==> src/rtl/uart_rx_fifo.sv <==
// UART 8N1 receiver with a small receive FIFO and sticky error flags.
//
// state   | meaning
// --------+---------------------------------------------------------
// S_IDLE  | line idle; wait for rx_sync low (only once re-armed high)
// S_START | count to mid start bit, confirm low or reject as glitch
// S_DATA  | sample 8 data bits LSB first, one per CLKS_PER_BIT
// S_STOP  | sample stop bit; high -> push byte, low -> framing error
module uart_rx_fifo #(
  parameter int CLKS_PER_BIT = 108,
  parameter int FIFO_DEPTH   = 4
) (
  input  logic                          clock,
  input  logic                          resetActiveHigh,
  input  logic                          uartReceive,
  input  logic                          rxPop,
  input  logic                          errorClear,
  output logic [7:0]                    rxData,
  output logic                          rxValid,
  output logic [$clog2(FIFO_DEPTH):0]   rxCount,
  output logic                          rxByteDone,
  output logic                          framingError,
  output logic                          overrunError
);

  localparam int CNT_W = $clog2(CLKS_PER_BIT);
  localparam int AW    = $clog2(FIFO_DEPTH);
  localparam int CW    = AW + 1;

  localparam logic [CNT_W-1:0] CNT_LAST = CNT_W'(CLKS_PER_BIT - 1);
  localparam logic [CNT_W-1:0] CNT_HALF = CNT_W'(CLKS_PER_BIT / 2 - 1);
  localparam logic [CW-1:0]    CNT_FULL = CW'(FIFO_DEPTH);

  typedef enum logic [1:0] {
    S_IDLE  = 2'd0,
    S_START = 2'd1,
    S_DATA  = 2'd2,
    S_STOP  = 2'd3
  } state_t;

  logic [1:0]       sync_q, sync_d;
  logic             rx_sync;
  state_t           state_q, state_d;
  logic [CNT_W-1:0] cnt_q, cnt_d;
  logic [2:0]       idx_q, idx_d;
  logic [7:0]       shift_q, shift_d;
  logic             armed_q, armed_d;
  logic             push_q, push_d;
  logic             frame_err_set;

  logic [7:0]       mem_q [FIFO_DEPTH];
  logic [7:0]       mem_d [FIFO_DEPTH];
  logic [AW-1:0]    wr_ptr_q, wr_ptr_d;
  logic [AW-1:0]    rd_ptr_q, rd_ptr_d;
  logic [CW-1:0]    count_q, count_d;
  logic             framing_q, framing_d;
  logic             overrun_q, overrun_d;

  logic             fifo_full;
  logic             pop_fire;
  logic             push_fire;
  logic             overrun_set;

  assign rx_sync = sync_q[1];

  // Two-flop synchronizer input for the asynchronous serial line.
  always_comb begin
    sync_d = {sync_q[0], uartReceive};
  end

  // Receiver next-state: bit timing, shift assembly and stop-bit decision.
  // armed_q keeps a line that stays low after a bad stop bit (or across
  // reset) from being mistaken for a new start bit.
  always_comb begin
    state_d       = state_q;
    cnt_d         = cnt_q;
    idx_d         = idx_q;
    shift_d       = shift_q;
    armed_d       = armed_q;
    push_d        = 1'b0;
    frame_err_set = 1'b0;
    case (state_q)
      S_IDLE: begin
        cnt_d = '0;
        idx_d = '0;
        if (rx_sync) begin
          armed_d = 1'b1;
        end else if (armed_q) begin
          state_d = S_START;
        end
      end
      S_START: begin
        if (cnt_q == CNT_HALF) begin
          cnt_d   = '0;
          state_d = rx_sync ? S_IDLE : S_DATA;
        end else begin
          cnt_d = cnt_q + CNT_W'(1);
        end
      end
      S_DATA: begin
        if (cnt_q == CNT_LAST) begin
          cnt_d          = '0;
          shift_d[idx_q] = rx_sync;
          idx_d          = idx_q + 3'd1;
          if (idx_q == 3'd7) begin
            state_d = S_STOP;
          end
        end else begin
          cnt_d = cnt_q + CNT_W'(1);
        end
      end
      S_STOP: begin
        if (cnt_q == CNT_LAST) begin
          cnt_d   = '0;
          state_d = S_IDLE;
          if (rx_sync) begin
            push_d = 1'b1;
          end else begin
            frame_err_set = 1'b1;
            armed_d       = 1'b0;
          end
        end else begin
          cnt_d = cnt_q + CNT_W'(1);
        end
      end
      default: state_d = S_IDLE;
    endcase
  end

  // FIFO bookkeeping; a pop in the push cycle frees the slot so a full
  // FIFO still accepts the byte without overrun.
  always_comb begin
    fifo_full   = (count_q == CNT_FULL);
    pop_fire    = rxPop && (count_q != '0);
    push_fire   = push_q && (!fifo_full || pop_fire);
    overrun_set = push_q && fifo_full && !pop_fire;
    mem_d       = mem_q;
    wr_ptr_d    = wr_ptr_q;
    rd_ptr_d    = rd_ptr_q;
    count_d     = count_q;
    if (push_fire) begin
      mem_d[wr_ptr_q] = shift_q;
      wr_ptr_d        = wr_ptr_q + AW'(1);
    end
    if (pop_fire) begin
      rd_ptr_d = rd_ptr_q + AW'(1);
    end
    case ({push_fire, pop_fire})
      2'b10:   count_d = count_q + CW'(1);
      2'b01:   count_d = count_q - CW'(1);
      default: count_d = count_q;
    endcase
  end

  // Sticky error flags; a set event beats a clear in the same cycle.
  always_comb begin
    framing_d = framing_q;
    overrun_d = overrun_q;
    if (errorClear) begin
      framing_d = 1'b0;
      overrun_d = 1'b0;
    end
    if (frame_err_set) framing_d = 1'b1;
    if (overrun_set)   overrun_d = 1'b1;
  end

  // State register for synchronizer, receiver, FIFO and flags.
  always_ff @(posedge clock) begin
    if (resetActiveHigh) begin
      sync_q    <= 2'b11;
      state_q   <= S_IDLE;
      cnt_q     <= '0;
      idx_q     <= '0;
      shift_q   <= '0;
      armed_q   <= 1'b0;
      push_q    <= 1'b0;
      mem_q     <= '{default: '0};
      wr_ptr_q  <= '0;
      rd_ptr_q  <= '0;
      count_q   <= '0;
      framing_q <= 1'b0;
      overrun_q <= 1'b0;
    end else begin
      sync_q    <= sync_d;
      state_q   <= state_d;
      cnt_q     <= cnt_d;
      idx_q     <= idx_d;
      shift_q   <= shift_d;
      armed_q   <= armed_d;
      push_q    <= push_d;
      mem_q     <= mem_d;
      wr_ptr_q  <= wr_ptr_d;
      rd_ptr_q  <= rd_ptr_d;
      count_q   <= count_d;
      framing_q <= framing_d;
      overrun_q <= overrun_d;
    end
  end

  assign rxValid      = (count_q != '0);
  assign rxData       = rxValid ? mem_q[rd_ptr_q] : 8'h00;
  assign rxCount      = count_q;
  assign rxByteDone   = push_fire;
  assign framingError = framing_q;
  assign overrunError = overrun_q;

endmodule
==> config.mk <==
export PLATFORM = asap7
export DESIGN_NAME = uart_rx_fifo
export DESIGN_NICKNAME = d
export VERILOG_FILES = /design/src/rtl/uart_rx_fifo.sv
export SDC_FILE = /design/constraint.sdc
export NUM_CORES = 1
export LEC_CHECK = 0
export BUFFER_PORTS_ARGS = -buffer_cell BUFx2_ASAP7_75t_R
export CAP_MARGIN = 5
export CELL_PAD_IN_SITES_DETAIL_PLACEMENT = 0
export CELL_PAD_IN_SITES_GLOBAL_PLACEMENT = 1
export CORE_MARGIN = 1.5
export CORE_UTILIZATION = 40
export CORNER = BC
export CTS_CLUSTER_SIZE = 24
export DETAILED_ROUTE_END_ITERATION = 8
export MAX_ROUTING_LAYER = M5
export PLACE_DENSITY = 0.79
export SETUP_SLACK_MARGIN = 15.0
export SYNTH_ARGS = -nofsm -noshare
export SYNTH_HDL_FRONTEND = slang
export SYNTH_SLANG_ARGS = --single-unit
export TNS_END_PERCENT = 5
==> constraint.sdc <==
# times in ps, capacitances in fF
create_clock -name clock -period 520 [get_ports clock]
set_input_delay 78 -clock clock [delete_from_list [all_inputs] [get_ports clock]]
set_output_delay 78 -clock clock [all_outputs]
set_load 2 [all_outputs]
# After elaboration in Yosys (flattened, before gate mapping)
# Index checks and enable logic that the tools add are counted.
# op_classes
reduce_logical	22
n_bitwise	4
magnitude_cmp	5
add_sub_neg	6
eq_ne	17
n_mux	35
# op_table
op	n
$bwmux W32	1
$mux W8	4
$pmux W7 S3	1
$bmux W8 S2	1
$demux W8 S2	1
$ne A2 B2 Y1 const B	8
$mux W2	7
$mux W7	2
$pmux W3 S2	2
$mux W1	11
$reduce_bool A2 Y1	5
$bwmux W8	1
$pmux W2 S4	1
$add A7 B1 Y7 const B	1
$eq A7 B6 Y1 const B	1
$eq A7 B7 Y1 const B	1
$add A3 B1 Y3 const B	2
$eq A2 B2 Y1 const B	3
$eq A3 B3 Y1 const B	2
$ge A3 B3 Y1 const B	2
$logic_and A1 B1 Y1	6
$not A2 Y3	2
$reduce_and A6 Y1	1
$add A2 B1 Y2 const B	2
17 further kinds	21
# totals
input_bits	5
wordCells	105
output_inout_bits	15
reg_bits	65

# Longest topological paths before layout
# depth
depth_word	6
depth_mapped	6
ltp_nobuf	4

# Least setup slack after synthesis
# No wires, ideal clock.
# synth_timing
path_type	input to register
from	input rxPop
to	register mem_q[11] in the netlist's numbering
path_slack_ps	294.0
t_arrival_ps	210.8
stages	5
setup_ps	15.3
required_time_ps	504.7
n_path_buf	1
cell_sequence	BUFx3 NOR2x2 AOI211x1 NAND2x1 OA211x2
# synth_via
elab_chain_cells	3
# synth_lines
item	line_no	source
start, declared	16	input logic rxPop,
$logic_and A1 B1 Y1	134	pop_fire = rxPop && (count_q != '0);
$logic_or A1 B1 Y1	135	push_fire = push_q && (!fifo_full || pop_fire);
$logic_and A1 B1 Y1	135	
end signal, assigned	191	mem_q <= mem_d;
end, declared	51	logic [7:0] mem_q [FIFO_DEPTH];
# Every way passes these cells.
# A chain may end at the register's enable or synchronous reset.

# Worst setup path in the final report
# layout_timing
from	register rd_ptr_q[1]
to	output rxData[4]
# layout_via
elab_chain_cells	5
# layout_lines
item	line_no	source
start, declared	54	logic [AW-1:0] rd_ptr_q, rd_ptr_d;
start signal, assigned	193	rd_ptr_q <= rd_ptr_d;
$not A2 Y3 (implied by the code)	201	assign rxData = rxValid ? mem_q[rd_ptr_q] : 8'h00;
$bmux W8 S2	201	
$mux W8 (implied by the code) (2 in a row)	201	
$mux W8	201	
end, declared	18	output logic [7:0] rxData,
# Every way passes these cells. The select of a mux whose other input is x is not followed.

==> flow_metrics.env <==
export IMPL_clock_latency_ps=46
export IMPL_drt_iter0_drc=78
export IMPL_hpwl_um=582
export IMPL_synth_area_um2=49.1
export IMPL_power_density_mw_per_mm2=6570
export IMPL_nFillCells=612
export IMPL_final_area_um2=52.2
export IMPL_drc=0
export IMPL_period_share_pct=63.2
export IMPL_cp_start_kind="flop"
export IMPL_synth_distinct_cells=32
export IMPL_io_buffers=19
export IMPL_synth_area_per_cell_um2=0.126
export IMPL_synth_area_leaders="DFFHQNx1 39%, OA211x2 12%, NAND2x1 5.5%"
export IMPL_placed_cell_area_um2=50.4
export IMPL_drive_above_1_share_pct=28.8
export IMPL_grt_pass1_wl_mm=1.43
export IMPL_wl_per_cell_um=1.84
export IMPL_cap_violations=0
export IMPL_die_h_um=14.1
export IMPL_postCtsSetupBuffers=0
export IMPL_crit_path_top_delay_cell="DFFHQNx1"
export IMPL_fin_crit_ps=328
export IMPL_ant_nets=0
export IMPL_syn_nets=396
export IMPL_final_common_cell="DFFHQNx1"
export IMPL_path_max_fanout=33
export IMPL_start_util_pct=41.1
export IMPL_slew_viol_final=0
export IMPL_gr_total_overflow=0
export IMPL_grt_max_degree=45
export IMPL_yosysTopAreaCellShare_pct=38.6
export IMPL_seq_area_frac_synth_pct=38.6
export IMPL_die_width_um=14.1
export IMPL_h_tree_depth=3
export IMPL_top_level_ports=20
export IMPL_max_slew_margin_pct=37.1
export IMPL_cts_tree="done"
export IMPL_grt_pass1_vias=3106
export IMPL_vias=3373
export IMPL_root_buffer="BUFx4"
export IMPL_clk_pin_slew_ps=16
export IMPL_hold_viol_final=0
export IMPL_rows=40
export IMPL_wl_m4_um=61
export IMPL_fmax_mhz=3040
export IMPL_crit_buf_inv=1
export IMPL_ff_latch_area_um2=19.0
export IMPL_wl_m3_um=426
export IMPL_synth_warnings=1
export IMPL_p_leak_nw=33.5
export IMPL_track_usage_pct=7.12
export IMPL_synth_top_cell_by_area="DFFHQNx1"
export IMPL_m2Wirelength_um=360
export IMPL_min_path_type="reg -> reg"
export IMPL_core_um2=120
export IMPL_diodes=0
export IMPL_cts_hold_buf=0
export IMPL_setup_viol=0
export IMPL_power_uw=343
export IMPL_cpPeakStageDelay_ps=111
export IMPL_synth_seq_cells=65
export IMPL_ctsResizeCount=0
export IMPL_gp_congestion=0.514
export IMPL_clock_skew_ps=2.96
export IMPL_wirelength_um=874
export IMPL_setup_tns_ps=0
export IMPL_nets=396
export IMPL_arrival_ps=250
export IMPL_cp_end_kind="output port"
export IMPL_design_die_area_um2=198
export IMPL_hold_ws_ps=30.1
export IMPL_path_cells="OA211x2, OA21x2, BUFx2"
export IMPL_critPathRequiredTime_ps=442
export IMPL_multiInputGateArea_um2=25.6
export IMPL_rsz0062_at_grt="no"
export IMPL_layout_common_cells="65 x DFFHQNx1, 50 x INVx1, 49 x OA211x2"
export IMPL_synth_cells=391
export IMPL_path_class="reg -> out"
export IMPL_status="complete, no violations"
export IMPL_clock_sinks=65
export IMPL_cp_top_family="flip-flops"
export IMPL_clockBufferDepth=2
export IMPL_tightest_slew_ps=201
export IMPL_syn_to_final_growth_pct=6.29
export IMPL_viasPerCell=7.09
export IMPL_vdd_ir_drop_worst_uv=2270
export IMPL_dr_pass1_iters=4
export IMPL_cts_buffers=9
routing by layer:
layer / share of wire, % / track usage, %
M2: 41 / 12.5
M3: 49 / 10.8
M4: 7.0 / 1.64
M5: 2.9 / 1.79
M6: 0 / -
M7: 0 / -
where the power goes:
| group | switching [mW] | internal, mW |
|---|---|---|
| Clock | 0.0663 | 0.0798 |
| Sequential | 0.000950 | 0.189 |
| Combinational | 0.00533 | 0.00252 |
flip-flops by register name, summed over array words and instances, names as in the netlist, 2 cells and up:
name      flops
shift_q       8
idx_q         3
wr_ptr_q      2
rd_ptr_q      2
rxCount       3
mem_q        32
sync_q        2
state_q       2
cnt_q         7
cell families (layout without fill, tap and decap cells):
logic type,after synthesis,after routing,share of synthesized area (%)
and+or+nand+nor,129,129,24.7
AOI/OAI and AO/OA,112,112,25.7
buffers and inverters,80,85,9.37
DFF,65,65,38.6
xor gates and xnor gates,5,5,1.63
worst paths after layout:
path,from,end,slack [ps],depth (start not counted)
worst max-delay path,rd_ptr_q[1],rxData[4],192,3
worst min-delay path,sync_q[0],sync_q[1],30,1
worst max register to register,rxCount[1],mem_q[31],249,4
worst min register to register,sync_q[0],sync_q[1],30,1
synthesized netlist by cell type:
cell type,n
AO32x1,1
BUFx3,3
NAND3x1,2
NOR2x2,1
AOI211x1,4
BUFx6f,2
DFFHQNx1,65
AO211x2,1
XOR2x2,2
OA211x2,49
OR3x1,19
OR5x1,4
BUFx4f,1
INVx1,50
NAND2x1,31
NOR2x1,13
XNOR2x2,3
AND2x2,6
AO21x1,27
BUFx2,24
AND4x1,8
AOI21x1,7
AND5x1,2
OR2x2,5
OA21x2,10
AND2x4,1
OR4x1,11
NOR3x1,2
AND3x1,24
OA31x2,1
OAI21x1,10
AO221x1,2
layout make-up:
cell class	instances	area share, %
multi-input cells	246	49.0
clock buffers	15	3.29
inverters	50	4.19
flip-flops and latches	65	36.3
well taps	80	4.47
repair buffers	19	2.65
clock inverters	1	0.140
through the flow:
stage,util (%),cells,worst slack [ps]
after floorplan,-,391,294
after global placement,42.2,460,205
after detailed placement,42.2,460,205
after CTS,43.7,476,189
after global routing,43.7,476,179
final,43.7,476,192
Note: power is estimated with default switching activity, not from simulation.
